`src/rtl/fetch_stage_if.sv`:
```
// Bundle between the fetch stage, instruction memory and the controller/ID datapath.
// The master side is the fetch stage; the slave side is the surrounding pipeline.
interface fetch_stage_if #(
  parameter int PC_W    = 16,
  parameter int INSTR_W = 16,
  parameter int CNT_W   = 32
);
  logic               stall;
  logic               killF;
  logic [1:0]         PCSrc;
  logic [PC_W-1:0]    branch_target;
  logic [PC_W-1:0]    jump_target;
  logic [PC_W-1:0]    return_addr;
  logic [PC_W-1:0]    imem_addr;
  logic [INSTR_W-1:0] imem_data;
  logic [INSTR_W-1:0] IDInstr;
  logic [3:0]         IDOpcode;
  logic [PC_W-1:0]    IDPCPlus1;
  logic               IDValid;
  logic [CNT_W-1:0]   fetch_count;
  logic [CNT_W-1:0]   bubble_count;

  modport master (
    input  stall, killF, PCSrc, branch_target, jump_target, return_addr, imem_data,
    output imem_addr, IDInstr, IDOpcode, IDPCPlus1, IDValid, fetch_count, bubble_count
  );

  modport slave (
    output stall, killF, PCSrc, branch_target, jump_target, return_addr, imem_data,
    input  imem_addr, IDInstr, IDOpcode, IDPCPlus1, IDValid, fetch_count, bubble_count
  );
endinterface

```
`src/rtl/fetch_stage.sv`:
```
// IF stage + IF/ID register: PC drives imem_addr combinationally, fetched word lands in IF/ID one clock later.
// No handshake: stall freezes PC and IF/ID, killF squashes the IF word into a bubble and redirects the PC.
module fetch_stage #(
  parameter int                 PC_W      = 16,
  parameter int                 INSTR_W   = 16,
  parameter logic [PC_W-1:0]    RESET_PC  = '0,
  parameter logic [INSTR_W-1:0] NOP_INSTR = '0,
  parameter int                 CNT_W     = 32
) (
  input logic           clk,
  input logic           reset,
  fetch_stage_if.master bus
);

  typedef enum logic [1:0] {
    PC_SEQ    = 2'b00,
    PC_BRANCH = 2'b01,
    PC_JUMP   = 2'b10,
    PC_RETURN = 2'b11
  } pc_src_e;

  logic [PC_W-1:0]    pc_q, pc_d;
  logic [INSTR_W-1:0] id_instr_q, id_instr_d;
  logic [PC_W-1:0]    id_pc_plus1_q, id_pc_plus1_d;
  logic               id_valid_q, id_valid_d;
  logic [CNT_W-1:0]   fetch_count_q, fetch_count_d;
  logic [CNT_W-1:0]   bubble_count_q, bubble_count_d;
  logic [PC_W-1:0]    pc_plus1;
  pc_src_e            pc_src;

  assign pc_plus1 = pc_q + PC_W'(1);
  assign pc_src   = pc_src_e'(bus.PCSrc);

  always_comb begin
    pc_d           = pc_q;
    id_instr_d     = id_instr_q;
    id_pc_plus1_d  = id_pc_plus1_q;
    id_valid_d     = id_valid_q;
    fetch_count_d  = fetch_count_q;
    bubble_count_d = bubble_count_q;

    if (bus.stall) begin
      // ID operands are stale during a load-use stall; the redirect is re-evaluated later.
    end else if (bus.killF) begin
      id_instr_d     = NOP_INSTR;
      id_valid_d     = 1'b0;
      id_pc_plus1_d  = '0;
      bubble_count_d = bubble_count_q + CNT_W'(1);
      unique case (pc_src)
        PC_SEQ:    pc_d = id_pc_plus1_q;  // not-taken: refetch the squashed fall-through
        PC_BRANCH: pc_d = bus.branch_target;
        PC_JUMP:   pc_d = bus.jump_target;
        PC_RETURN: pc_d = bus.return_addr;
        default:   pc_d = id_pc_plus1_q;
      endcase
    end else begin
      id_instr_d    = bus.imem_data;
      id_pc_plus1_d = pc_plus1;
      id_valid_d    = 1'b1;
      fetch_count_d = fetch_count_q + CNT_W'(1);
      pc_d          = pc_plus1;
    end
  end

  always_ff @(posedge clk) begin
    if (reset) begin
      pc_q           <= RESET_PC;
      id_instr_q     <= NOP_INSTR;
      id_pc_plus1_q  <= '0;
      id_valid_q     <= 1'b0;
      fetch_count_q  <= '0;
      bubble_count_q <= '0;
    end else begin
      pc_q           <= pc_d;
      id_instr_q     <= id_instr_d;
      id_pc_plus1_q  <= id_pc_plus1_d;
      id_valid_q     <= id_valid_d;
      fetch_count_q  <= fetch_count_d;
      bubble_count_q <= bubble_count_d;
    end
  end

  assign bus.imem_addr    = pc_q;
  assign bus.IDInstr      = id_instr_q;
  assign bus.IDOpcode     = id_instr_q[INSTR_W-1 -: 4];
  assign bus.IDPCPlus1    = id_pc_plus1_q;
  assign bus.IDValid      = id_valid_q;
  assign bus.fetch_count  = fetch_count_q;
  assign bus.bubble_count = bubble_count_q;

endmodule

```
`src/flat_wrapper.sv`:
```
// flat-port wrapper written by rule: the top's interface ports become plain ports
module fetch_stage_flat 
#(
  parameter int                 PC_W      = 16,
  parameter int                 INSTR_W   = 16,
  parameter logic [PC_W-1:0]    RESET_PC  = '0,
  parameter logic [INSTR_W-1:0] NOP_INSTR = '0,
  parameter int                 CNT_W     = 32
)
  (clk, reset, bus_stall, bus_killF, bus_PCSrc, bus_branch_target, bus_jump_target, bus_return_addr, bus_imem_data, bus_imem_addr, bus_IDInstr, bus_IDOpcode, bus_IDPCPlus1, bus_IDValid, bus_fetch_count, bus_bubble_count);
  fetch_stage_if #(.PC_W(PC_W), .INSTR_W(INSTR_W), .CNT_W(CNT_W)) bus_i ();
  input logic clk;
  input logic reset;
  input wire logic [$bits(bus_i.stall)-1:0] bus_stall;
  input wire logic [$bits(bus_i.killF)-1:0] bus_killF;
  input wire logic [$bits(bus_i.PCSrc)-1:0] bus_PCSrc;
  input wire logic [$bits(bus_i.branch_target)-1:0] bus_branch_target;
  input wire logic [$bits(bus_i.jump_target)-1:0] bus_jump_target;
  input wire logic [$bits(bus_i.return_addr)-1:0] bus_return_addr;
  input wire logic [$bits(bus_i.imem_data)-1:0] bus_imem_data;
  output wire logic [$bits(bus_i.imem_addr)-1:0] bus_imem_addr;
  output wire logic [$bits(bus_i.IDInstr)-1:0] bus_IDInstr;
  output wire logic [$bits(bus_i.IDOpcode)-1:0] bus_IDOpcode;
  output wire logic [$bits(bus_i.IDPCPlus1)-1:0] bus_IDPCPlus1;
  output wire logic [$bits(bus_i.IDValid)-1:0] bus_IDValid;
  output wire logic [$bits(bus_i.fetch_count)-1:0] bus_fetch_count;
  output wire logic [$bits(bus_i.bubble_count)-1:0] bus_bubble_count;
  assign bus_i.stall = bus_stall;
  assign bus_i.killF = bus_killF;
  assign bus_i.PCSrc = bus_PCSrc;
  assign bus_i.branch_target = bus_branch_target;
  assign bus_i.jump_target = bus_jump_target;
  assign bus_i.return_addr = bus_return_addr;
  assign bus_i.imem_data = bus_imem_data;
  assign bus_imem_addr = bus_i.imem_addr;
  assign bus_IDInstr = bus_i.IDInstr;
  assign bus_IDOpcode = bus_i.IDOpcode;
  assign bus_IDPCPlus1 = bus_i.IDPCPlus1;
  assign bus_IDValid = bus_i.IDValid;
  assign bus_fetch_count = bus_i.fetch_count;
  assign bus_bubble_count = bus_i.bubble_count;
  fetch_stage #(.PC_W(PC_W), .INSTR_W(INSTR_W), .RESET_PC(RESET_PC), .NOP_INSTR(NOP_INSTR), .CNT_W(CNT_W)) u_core (.clk(clk), .reset(reset), .bus(bus_i));
endmodule
```
`config.mk`:
```
export PLATFORM = asap7
export DESIGN_NAME = fetch_stage_flat
export DESIGN_NICKNAME = d
export VERILOG_FILES = /design/src/rtl/fetch_stage_if.sv /design/src/rtl/fetch_stage.sv /design/src/flat_wrapper.sv
export SDC_FILE = /design/constraint.sdc
export NUM_CORES = 1
export LEC_CHECK = 0
export ABC_AREA = 1
export BUFFER_PORTS_ARGS = -buffer_cell BUFx4_ASAP7_75t_R
export CELL_PAD_IN_SITES_DETAIL_PLACEMENT = 0
export CELL_PAD_IN_SITES_GLOBAL_PLACEMENT = 1
export CORE_MARGIN = 1
export CORE_UTILIZATION = 35
export CORNER = TC
export DETAILED_ROUTE_END_ITERATION = 8
export GPL_TIMING_DRIVEN = 0
export PLACE_DENSITY_LB_ADDON = 0.1
export RECOVER_POWER = 25
export SYNTH_ARGS = -nofsm -noshare
export SYNTH_HDL_FRONTEND = slang
export SYNTH_SLANG_ARGS = --single-unit
```
`constraint.sdc`:
```
# times in ps, capacitances in fF
create_clock -name clk -period 370 [get_ports clk]
set_clock_uncertainty 5 [all_clocks]
set_input_delay 37 -clock clk [delete_from_list [all_inputs] [get_ports clk]]
set_output_delay 37 -clock clk [all_outputs]
set_load 0.5 [all_outputs]
```
Yosys cells after proc, flatten, opt, wreduce, memory -nomap -nowiden. Cells that the tools add are included. Widths: inputs -> output; s select.

Word-level logic and storage cells: 22. Output and inout bits: 117. Register bits after elaboration: 113. Input port bits: 70.

Add/sub/neg operators: 3. Eq/ne operators: 3. Muxes and demuxes: 5. Bitwise gates (word level): 2. Reductions and logical operators: 3.

Operators by type and width (number): $add 32x1->32 const B (2); $pmux 16 s4 (1); $mux 16 (3); $add 16x1->16 const B (1); $eq 2x2->1 const B (2); $reduce_and 2->1 (2); $eq 2x1->1 const B (1); $logic_not 2->1 (1); $not 1->1 (2); $mux 1 (1).

Logic depth before layout (Yosys ltp). Gate-level depths: netlist of the first run.

Word-level depth: 3. Depth in mapped cells: 9. Depth with buffers taken out: 8.

Worst setup path before layout of the first run. Ideal clock, no wire load.

Kind: reg2reg. Start: reg u_core.fetch_count_q[0] (netlist: u_core.bus.fetch_count[0]). End: reg u_core.fetch_count_q[16] (netlist: u_core.bus.fetch_count[16]). Cell stages (with the launch flop): 9. Arrival: 236.6 ps. Path buffers: 0. Clock period less this slack: 261.7 ps. Path slack: 108.3 ps. Library setup time: 20.1 ps. Data required time: 344.9 ps. Cell sequence: DFFHQNx1 > NOR2x2 > NAND2x2 > NOR3x2 > NAND2x2 > NOR2x2 > NAND2x2 > NAND2x1 > NOR2x2.

Cells in the longest elaborated chain, start to end: 1.

Ends and longest elaborated chain: from (decl) (RTL line fetch_stage.sv:26) `logic [CNT_W-1:0] fetch_count_q, fetch_count_d;`; from (signal assigned) (RTL line fetch_stage.sv:78) `fetch_count_q <= fetch_count_d;`; $add 32x1->32 (RTL line fetch_stage.sv:60) `fetch_count_d = fetch_count_q + CNT_W'(1);`.

No other way between the ends. A chain may end at the register's enable or synchronous reset.

Worst setup path in the final report of the first run.
Start: reg u_core.fetch_count_q[0] (netlist: u_core.bus.fetch_count[0]). End: reg u_core.fetch_count_q[24] (netlist: u_core.bus.fetch_count[24]).

Same word-level chain as after synthesis.

==> results of run 1 <==
-- power groups by stage --
stage               logic, mW  registers, mW  clock network [mW]
CTS                     0.133          0.382               0.586
finish                  0.130          0.381               0.581
global placement        0.126          0.393                   0
detailed placement      0.126          0.393                   0
floorplan              0.0766          0.392                   0
global route            0.138          0.381               0.598
-- per-stage QoR --
stage          cell area, sq um  worst slack (ps)  hold slack (ps)
2_1_floorplan               110               108             50.5
3_5_place_dp                133              83.9             52.9
5_1_grt                     142              59.9            0.780
6_report                    142              72.9             1.74
4_1_cts                     143              84.6           0.0821
3_3_place_gp                133              82.6             52.5
-- placed cells by master (no fill, tap or decap), types with 3 or more instances in the layout --
master | Yosys | final
INVx2 | 11 | 11
NOR2x1 | 124 | 127
NAND2x2 | 17 | 15
BUFx10 | 0 | 19
INVx5 | 0 | 4
NAND2x1 | 99 | 101
AND3x2 | 3 | 3
OAI21x1 | 45 | 45
AO21x1 | 36 | 36
NAND3x1 | 7 | 7
BUFx6f | 4 | 4
AND3x1 | 44 | 45
OA21x2 | 48 | 48
INVx1 | 155 | 155
BUFx4 | 0 | 185
AND2x2 | 59 | 59
AO22x1 | 31 | 31
NOR2x2 | 21 | 18
INVx3 | 3 | 3
BUFx2 | 33 | 66
AOI211x1 | 4 | 4
OA211x2 | 5 | 5
BUFx24 | 0 | 6
DFFHQNx1 | 113 | 113
NOR3x1 | 19 | 19
AOI21x1 | 57 | 57
-- kinds of logic (layout without fill, tap and decap cells) --
group                     Yosys count  after routing  share of synthesized area [%]
DFF                               113            113                           29.9
and+or+nand+nor                   402            402                           36.4
buffers and inverters             209            457                           9.95
xor gates and xnor gates            3              3                          0.450
AOI/OAI and AO/OA                 228            228                           23.3
-- layout make-up --
type                            instances  share of cell area (%)
Multi-Input combinational cell        633                    46.3
Timing Repair Buffer                  216                    14.8
Sequential cell                       113                    23.2
Buffer                                 40                    2.32
Inverter                              169                    5.37
Clock inverter                          6                   0.738
Tap cell                              130                    2.67
Clock buffer                           26                    4.64
-- metal layers --
metal | vias to the layer above | global-route usage, % | routed length, um
M7 | - | 0 | 0
M6 | 0 | 0 | 0
M5 | 0 | 2.58 | 114
M4 | 124 | 2.87 | 182
M3 | 348 | 17.1 | 1270
M2 | 4388 | 21.2 | 1250
M1 | 3487 | - | -
-- state kept, by name, indices dropped and copies added, names as in the netlist --
signal	count
u_core.bus.IDInstr	16
u_core.bus.IDPCPlus1	16
u_core.bus.IDValid	1
u_core.bus.bubble_count	32
u_core.bus.fetch_count	32
u_core.bus.imem_addr	16
-- worst max-delay path, stage by stage, from the launching register on --
cell      delay (ps)
DFFHQNx1          67
NOR2x1            37
NAND2x1           35
NOR2x1            36
NAND3x2           27
NOR2x2            25
NAND2x1           23
NAND2x1           13
NOR2x1            12
-- final timing paths --
path	end	slack (ps)	depth (start not counted)
min reg2reg	u_core.bus.fetch_count[17]$_SDFFE_PP0P_	52	1
min	u_core.bus.imem_addr[4]$_SDFFE_PP0N_	2	4
max	u_core.bus.fetch_count[24]$_SDFFE_PP0P_	73	8
max reg2reg	u_core.bus.fetch_count[24]$_SDFFE_PP0P_	73	8
==> results by group, run 1 <==
Outcome
  – Status: finished clean

Placement
  – I/O Buffers: 184
  – Placed cell count: approximately 1300
  – Placer Congestion: 0.545
  – DP HPWL: about 2200 um

Cells and area
  – Fillers: 1728
  – Layout overhead on the synthesized area: 29.2%
  – Multi-input logic area: ~66 sq um
  – Final Core Density: ~46%
  – Fraction of layout cells with a size suffix above 1: a little under two fifths
  – Seq. cell area: 33.0 sq um
  – Antenna cell count: 0
  – Nets@finish: 1260
  – Layout Cells excl Fill: roughly 1300

Clock tree
  – Total CTS buffers: 17
  – Setup bufs post-CTS: 0
  – Cell chosen for the clock root: BUFx4
  – CTS tree: done
  – Post-cts sizing count: 0
  – CTS Hold Buffers Added: 31
  – Worst-path clk slew: ~16 ps
  – CTS sink cnt: between 100 and 150
  – H-tree depth: 4
  – Deepest clock path buffer count: 2
  – Worst-skew pair later-pin latency: between 80 and 90 ps

Power
  – Peak supply drop: about 2800 uV
  – Sw Pwr: roughly 0.26 mW
  – Internal power: about 0.84 mW
  – Leakage: 133 nW
  – Combinational share of power: 11.9%
  – Sequential Power Share: between 30% and 40%
  – PwrDens: between 7000 and 8000 mW/mm^2
  – Sw Share: between 20% and 30%
  – Clock Power Share: a little over half
  – Post-layout total power: between 1 and 1.5 mW

Setup path
  – Reg-to-reg startpoint: u_core.bus.fetch_count[0]$_SDFFE_PP0P_
  – WS Path Type: reg -> reg
  – Worst Path Required: between 400 and 500 ps
  – Worst setup EP type: flop
  – Crit path from: u_core.bus.fetch_count[0]$_SDFFE_PP0P_
  – Critical Path Fanout Max: 5
  – CP startpoint kind: flop
  – Crit path DAT: 362 ps

Die
  – Initial core utilization: between 30 and 40%
  – Core footprint: slightly above 300 sq um
  – Die width: ~20 um
  – Die area: 389 sq um
  – Die height: just under 20 um
  – IO Pins: 187
  – Row count: 65

Logic synthesis
  – FF+latch count, synth: 113
  – Avg Inst Size Synth: 0.115 sq um
  – Top cells by area, synth: DFFHQNx1 30%, NOR2x1 9.9%, NAND2x1 7.9%
  – Yosys top cell area share: between 20 and 30%
  – Syn Inst Count: 955
  – Syn nets: just over 1000
  – Count leader, synth: INVx1
  – Mapped Area: about 110 sq um
  – Most used DFF post-synth: DFFHQNx1
  – Area leader, netlist: DFFHQNx1
  – Synth warnings: 1
  – Async SR Flop Fraction: 0%
  – Synth top cells by count: 155 x INVx1, 124 x NOR2x1, 113 x DFFHQNx1
  – Register area share after synthesis: 29.9%
  – Count of different cell masters after synthesis: 35

Timing
  – Worst slew pin tran: approximately 87 ps
  – Setup total negative slack: 0 ps
  – Min cycle time layout: around 300 ps
  – Final setup vio count: 0
  – Worst rel slew slack: between 70% and 80%
  – Unrepaired setup endpoints after global routing: false
  – Fin. Hold Viols: 0
  – Final slew viol count: 0
  – Tcrit/Tclk final: roughly 80%
  – F_max: 3370 MHz

Route
  – Final wirelength: approximately 2800 um
  – Residual DRC count: 0
  – Vias: ~8300
  – Drt via density: 6.26
  – Remaining antenna violation count: 0
  – WL/cell: between 2 and 2.5 um
  – First drt pass iteration count: 2
  – Initial DRC count: approximately 120

Hold path
  – Hold_sp: bus_return_addr[4]
  – Type of the most critical hold path: in -> reg

GRT
  – First-pass GRT wire length: around 4300 um
  – Total grt overflow: 0
  – Total GRT Usage: 8.95%
  – Vias in the first global route: 8222
  – Pin count of the biggest net entering global routing: 17

Flow run
  – Max-capacitance violation count: 0
Power figures use the tool's default switching activity.
==> inputs of run 2 (changes only) <==
Settings changed: ABC_AREA 1 to 0.
Clock period 370 ps to 290 ps, I/O delays scaled along.
==> run 2 against run 1 <==
The flow now finishes with violations (setup timing); die area down 17%; setup slack worse by 92 ps; combinational power up 15%; largest power group unchanged; hold slack better by 2.2 ps; via count down 7.6%; final area down 13%; clock power up 3%.
==> results by group, run 2 <==
Outcome
  – Status: finished, violations left
  – Violated checks: setup timing

Route
  – Remaining antenna violation count: 0
  – Residual DRC count: 0
  – Drt via density: 6.70
  – WL/cell: 2.12 um
  – First drt pass iteration count: 4
  – Initial DRC count: between 100 and 150
  – Final wirelength: between 2000 and 2500 um
  – Vias: roughly 7700

Logic synthesis
  – FF+latch count, synth: 113
  – Post-synthesis compound-gate area fraction: between 15 and 20%
  – Synth warnings: 1
  – Syn nets: about 800
  – Xor/xnor share of the synthesized area: ~4.5%
  – Mapped Area: 89.3 sq um
  – Top cells by area, synth: DFFHQNx1 37%, INVx1 6.8%, NAND2x1 6.1%
  – Yosys top cell area share: between 30% and 40%
  – Most used DFF post-synth: DFFHQNx1
  – Syn Inst Count: 747
  – Async SR Flop Fraction: 0%
  – Largest family of logic cells by synthesized area: simple AND/OR/NAND/NOR gates
  – Count of different cell masters after synthesis: 30
  – Area leader, netlist: DFFHQNx1
  – Avg Inst Size Synth: around 0.12 sq um
  – Synth top cells by count: 139 x INVx1, 113 x DFFHQNx1, 62 x NAND2x1
  – Area share of fa/ha/maj cells after synthesis: 0%
  – Register area share after synthesis: 36.9%
  – Simple-Gate Fraction of Synth Area: 29.6%
  – Count leader, synth: INVx1

GRT
  – Grt M2 use: between 20 and 25%
  – M4 Use GR: between 2 and 3%
  – Total GRT Usage: under 10%
  – Pin count of the biggest net entering global routing: 17
  – First-pass GRT wire length: 3740 um
  – Vias in the first global route: 7306
  – Total grt overflow: 0
  – Top Usage Layer GRT: M2
  – GRT M3 Usage: a little under a fifth

Placement
  – Dpl ws: -69.1 ps
  – I/O Buffers: approximately 180
  – Placer Congestion: between 0.5 and 0.6
  – DP HPWL: between 1500 and 2000 um

Die
  – IO Pins: 187
  – Die width: about 18 um
  – Core footprint: about 250 sq um
  – Die area: around 320 sq um
  – Initial core utilization: about 36%
  – Die height: ~18 um
  – Row count: 58

Timing
  – Setup WS post-layout: -19.0 ps
  – Setup total negative slack: -146 ps
  – F_max: between 3000 and 4000 MHz
  – Worst slew pin tran: 69.5 ps
  – Worst rel slew slack: between 70% and 80%
  – Final setup vio count: 16
  – Fin. Hold Viols: 0
  – Tcrit/Tclk final: 107%
  – Unrepaired setup endpoints after global routing: true
  – Final slew viol count: 0
  – Min cycle time layout: a little over 300 ps

Cells and area
  – Fraction of layout cells with a size suffix above 1: 46.9%
  – Antenna cell count: 0
  – Most common cell after layout, fill and taps aside: BUFx4
  – Nets@finish: approximately 1100
  – Commonest non-fill, non-tap cells in the layout: 184 x BUFx4, 139 x INVx1, 110 x DFFHQNx1, 67 x BUFx2, 62 x NAND2x1
  – Fillers: 1357
  – Layout overhead on the synthesized area: 38.9%

Clock tree
  – Worst-path clk slew: between 15 and 20 ps
  – CTS tree: done
  – Worst-skew pair later-pin latency: just over 80 ps
  – Deepest clock path buffer count: 2
  – CTS sink cnt: around 110
  – H-tree depth: 4
  – Total CTS buffers: 17
  – Cell chosen for the clock root: BUFx4

Setup path
  – Slowest cell on crit path: DFFHQNx1
  – Reg-to-reg startpoint: u_core.bus.imem_addr[10]$_SDFFE_PP0N_
  – Worst setup EP type: flop
  – Crit path DAT: about 370 ps
  – Worst Path Buf+Inv: 0
  – Top delay family on crit path: simple AND/OR/NAND/NOR gates
  – Worst Path Required: about 350 ps
  – Critical Path Max Stage Delay: about 67 ps
  – WS Path Type: reg -> reg
  – Critical Path Fanout Max: 4
  – CP Cell Sequence: OR4x1 > OR5x1 > OR4x1 > OR5x1 > NAND3x1
  – Crit path from: u_core.bus.imem_addr[10]$_SDFFE_PP0N_
  – CP startpoint kind: flop

Flow run
  – Max-capacitance violation count: 0

Power
  – PwrDens: between 9000 and 10000 mW/mm^2
  – Leakage: 133 nW
  – Peak supply drop: between 4000 and 5000 uV

Hold path
  – Hold_sp: reset
  – Type of the most critical hold path: in -> reg
## run 2: cell count changes after synthesis, sizes merged, moves of 22 or more
| cell | delta |
|---|---|
| OAI21 | -23 |
| OA21 | -39 |
| INV | -30 |
| NOR2 | -133 |
| AO21 | -25 |
| XNOR2 | +24 |
| NAND2 | -54 |
| OR3 | +59 |
| OA211 | +34 |
| AOI21 | -52 |
| OR4 | +22 |
## run 2: stage by stage
stage | cell area (sq um) | power, mW | utilization [%] | hold slack [ps] | instances
floorplan | 89.4 | 0.579 | - | 48.3 | 747
global placement | 111 | 0.638 | 44.7 | 56.5 | 1046
detailed placement | 111 | 0.639 | 44.7 | 58.5 | 1046
CTS | 122 | 1.23 | 49.1 | 0.851 | 1133
global route | 124 | 1.26 | 49.7 | 0.315 | 1152
finish | 124 | 1.23 | 49.7 | 3.99 | 1152
## run 2: repair_timing
item | 4_1_cts | 5_1_grt
setup endpoints to repair | 46 | 42
cloned | 1 | 0
hold endpoints to repair | 24 | 4
gates resized for setup | 14 | 4
pin swaps | 27 | 29
setup buffers | 36 | 18
hold buffers | 19 | 4
## run 2: worst paths after layout
kind | slack [ps] | cells after the start | endpoint
hold reg to reg | 58 | 1 | u_core.bus.fetch_count[28]$_SDFFE_PP0P_
hold / removal | 4 | 4 | u_core.bus.IDPCPlus1[4]$_SDFFE_PP0N_
setup / recovery | -19 | 5 | u_core.bus.imem_addr[15]$_SDFFE_PP0N_
setup reg to reg | -19 | 5 | u_core.bus.imem_addr[15]$_SDFFE_PP0N_
## run 2: worst reg2reg max path, stage by stage (launching register included)
cell and delay [ps]:
DFFHQNx1 67, OR4x1 47, OR5x1 59, OR4x1 52, OR5x1 47, NAND3x1 15
## run 2: power by group
group / internal [mW] / switching (mW)
Combinational: 0.0860 / 0.0644
Sequential: 0.477 / 0.00748
Clock: 0.394 / 0.201
Total: 0.958 / 0.273
## run 2: cells by family (layout without fill, tap and decap cells)
logic type / after synthesis / in the layout
flops: 113 / 113
buf+inv: 188 / 476
compound gates: 133 / 133
xor+xnor: 25 / 25
simple gates: 288 / 289
## run 2: cell type report
cell class	count	area, sq um	area share, %
Tap cell	116	3.38	2.73
Sequential cell	113	33.0	26.6
Multi-Input combinational cell	447	46.8	37.7
Clock inverter	4	0.321	0.259
Clock buffer	27	5.48	4.42
Inverter	139	6.08	4.90
Buffer	47	3.75	3.02
Timing Repair Buffer	259	25.2	20.3
## run 2: layer usage
| metal | vias up | part of all wire, % | wire, um |
|---|---|---|---|
| M1 | 3075 | - | - |
| M2 | 4067 | 41 | 990 |
| M3 | 449 | 48 | 1170 |
| M4 | 124 | 7.1 | 174 |
| M5 | 0 | 4.4 | 107 |
| M6 | 0 | 0 | 0 |
| M7 | - | 0 | 0 |
==> inputs of run 3 (changes only) <==
Settings changed: CORE_MARGIN 1 to 1.2.
==> run 3 against run 2 <==
The run still ends with setup timing unresolved; total power up 4.5%; combinational power about the same; via count up 2.0%; final area up 1.3%; die area up 4.5%; hold slack worse by 1.4 ps; critical path depth unchanged; clock power up 9.1%; count of clock-buffer cells in the layout down 1; global-route usage down 0.23 points; final cell count up 0.69%; critical endpoint unchanged; highest routed layer unchanged.
==> results by group, run 3 (synthesis gave the netlist of run 2 again) <==
Route
  – Drt via density: ~6.8
  – Residual DRC count: 0
  – First drt pass iteration count: 4
  – Final wirelength: 2520 um
  – Vias: between 7000 and 8000
  – WL/cell: 2.18 um
  – Remaining antenna violation count: 0
  – Initial DRC count: approximately 170

Power
  – Peak supply drop: ~3800 uV
  – Leakage: approximately 140 nW
  – PwrDens: roughly 10000 mW/mm^2

GRT
  – Total GRT Usage: between 8 and 9%
  – Grt M2 use: between 10% and 20%
  – Top Usage Layer GRT: M2
  – Total grt overflow: 0
  – M4 Use GR: under 10%
  – First-pass GRT wire length: 3850 um
  – Vias in the first global route: between 7000 and 8000
  – Pin count of the biggest net entering global routing: 17
  – GRT M3 Usage: approximately 18%

Clock tree
  – CTS tree: done
  – CTS sink cnt: about 110
  – Worst-skew pair later-pin latency: around 84 ps
  – Deepest clock path buffer count: 2
  – Cell chosen for the clock root: BUFx4
  – H-tree depth: 4
  – Worst-path clk slew: between 10 and 15 ps
  – Total CTS buffers: 17

Outcome
  – Status: finished, violations left
  – Violated checks: setup timing

Cells and area
  – Final Core Density: 50.4%
  – Layout overhead on the synthesized area: 40.6%
  – Commonest non-fill, non-tap cells in the layout: 184 x BUFx4, 139 x INVx1, 109 x DFFHQNx1, 68 x BUFx2, 62 x NAND2x1
  – Fraction of layout cells with a size suffix above 1: between 40% and 50%
  – Layout Cells excl Fill: around 1200
  – Most common cell after layout, fill and taps aside: BUFx4
  – Multi-input logic area: around 47 sq um
  – Fillers: approximately 1400
  – Seq. cell area: roughly 33 sq um
  – Nets@finish: between 1000 and 1500
  – Antenna cell count: 0

Placement
  – DP HPWL: around 1900 um
  – I/O Buffers: around 180
  – Placer Congestion: 0.533
  – Placed cell count: around 1000

Timing
  – Unrepaired setup endpoints after global routing: true
  – Worst rel slew slack: between 70% and 80%
  – Min cycle time layout: 311 ps
  – Tcrit/Tclk final: 107%
  – Final slew viol count: 0
  – Final setup vio count: 27
  – Setup WS post-layout: -20.7 ps
  – Worst hold slack: 2.56 ps
  – Worst slew pin tran: 72.5 ps
  – F_max: about 3200 MHz
  – Setup total negative slack: -240 ps
  – Fin. Hold Viols: 0

Die
  – Die area: 338 sq um
  – Core footprint: about 250 sq um
  – Die width: around 18 um
  – Row count: just under 60
  – Initial core utilization: 35.8%
  – Die height: roughly 18 um
  – IO Pins: about 190

Setup path
  – Worst Path Required: 352 ps
  – Crit path DAT: 372 ps
  – Critical Path Fanout Max: 4
  – FF-to-FF path depth: 5
  – Slowest cell on crit path: DFFHQNx2
  – Critical Path Max Stage Delay: between 50 and 60 ps
  – CP most frequent cell: OR5x1
  – CP Cell Sequence: OR5x1 > OR5x1 > OR4x1 > OR5x1 > NAND3x1
  – CP startpoint kind: flop
  – Worst setup EP type: flop
  – WS Path Type: reg -> reg

Hold path
  – Type of the most critical hold path: in -> reg
  – Hold Crit Depth: 4

Flow run
  – Max-capacitance violation count: 0
-- run 3: changes by cell type in the layout (fill, tap and decap cells not counted) --
| cell | change |
|---|---|
| INVx6 | +2 |
| BUFx12f | +1 |
| BUFx2 | +1 |
| NOR2x2 | +1 |
| BUFx10 | -2 |
| DFFHQNx1 | -1 |
| BUFx24 | +2 |
| BUFx4f | -1 |
| BUFx6f | +3 |
| NOR2x1 | -1 |
| DFFHQNx2 | +1 |
| BUFx3 | +2 |
-- run 3: per-stage QoR --
stage / instance area [sq um] / worst slack, ps / power, mW
after global placement: 111 / -65.7 / 0.638
final: 126 / -20.7 / 1.29
after detailed placement: 111 / -66.5 / 0.639
after CTS: 123 / -32.7 / 1.29
after global routing: 126 / -28.1 / 1.31
after floorplan: 89.4 / -45.5 / 0.579
-- run 3: area by class of cell --
class | count | share of cell area (%)
inverter | 139 | 4.84
tap | 116 | 2.69
clock inverter | 6 | 0.441
timing repair buffer | 265 | 20.7
buffer | 48 | 3.09
clock buffer | 26 | 4.64
sequential | 113 | 26.3
multi-input combinational | 447 | 37.3
-- run 3: critical path: cells and delay by family (launching register included) --
family	cells	cell delay [ps]
simple gates	5	230
flops	1	59
-- run 3: final timing paths --
path                                      startpoint  slack [ps]                                 endpoint
min                                            reset           3    u_core.bus.imem_addr[15]$_SDFFE_PP0N_
min reg2reg  u_core.bus.fetch_count[28]$_SDFFE_PP0P_          57  u_core.bus.fetch_count[28]$_SDFFE_PP0P_
max reg2reg     u_core.bus.imem_addr[0]$_SDFFE_PP0N_         -21    u_core.bus.imem_addr[15]$_SDFFE_PP0N_
max             u_core.bus.imem_addr[0]$_SDFFE_PP0N_         -21    u_core.bus.imem_addr[15]$_SDFFE_PP0N_
-- run 3: power breakdown --
group | total, mW | switching [mW] | internal [mW]
logic | 0.152 | 0.0651 | 0.0868
clock network | 0.650 | 0.217 | 0.433
registers | 0.484 | 0.00737 | 0.477
total | 1.29 | 0.290 | 0.997
-- run 3: repair_timing --
| item | 4_1_cts | 5_1_grt |
|---|---|---|
| hold buffers | 19 | 4 |
| gates cloned | 0 | 1 |
| setup buffers | 37 | 22 |
| endpoints found under the setup margin | 49 | 44 |
| pin swaps | 22 | 30 |
| gates resized for setup | 15 | 7 |
| hold endpoints to repair | 24 | 4 |
-- run 3: layer usage --
layer	vias up	routed length [um]
M7	-	0
M6	0	0
M5	0	102
M4	118	198
M3	464	1230
M2	4201	991
M1	3090	-
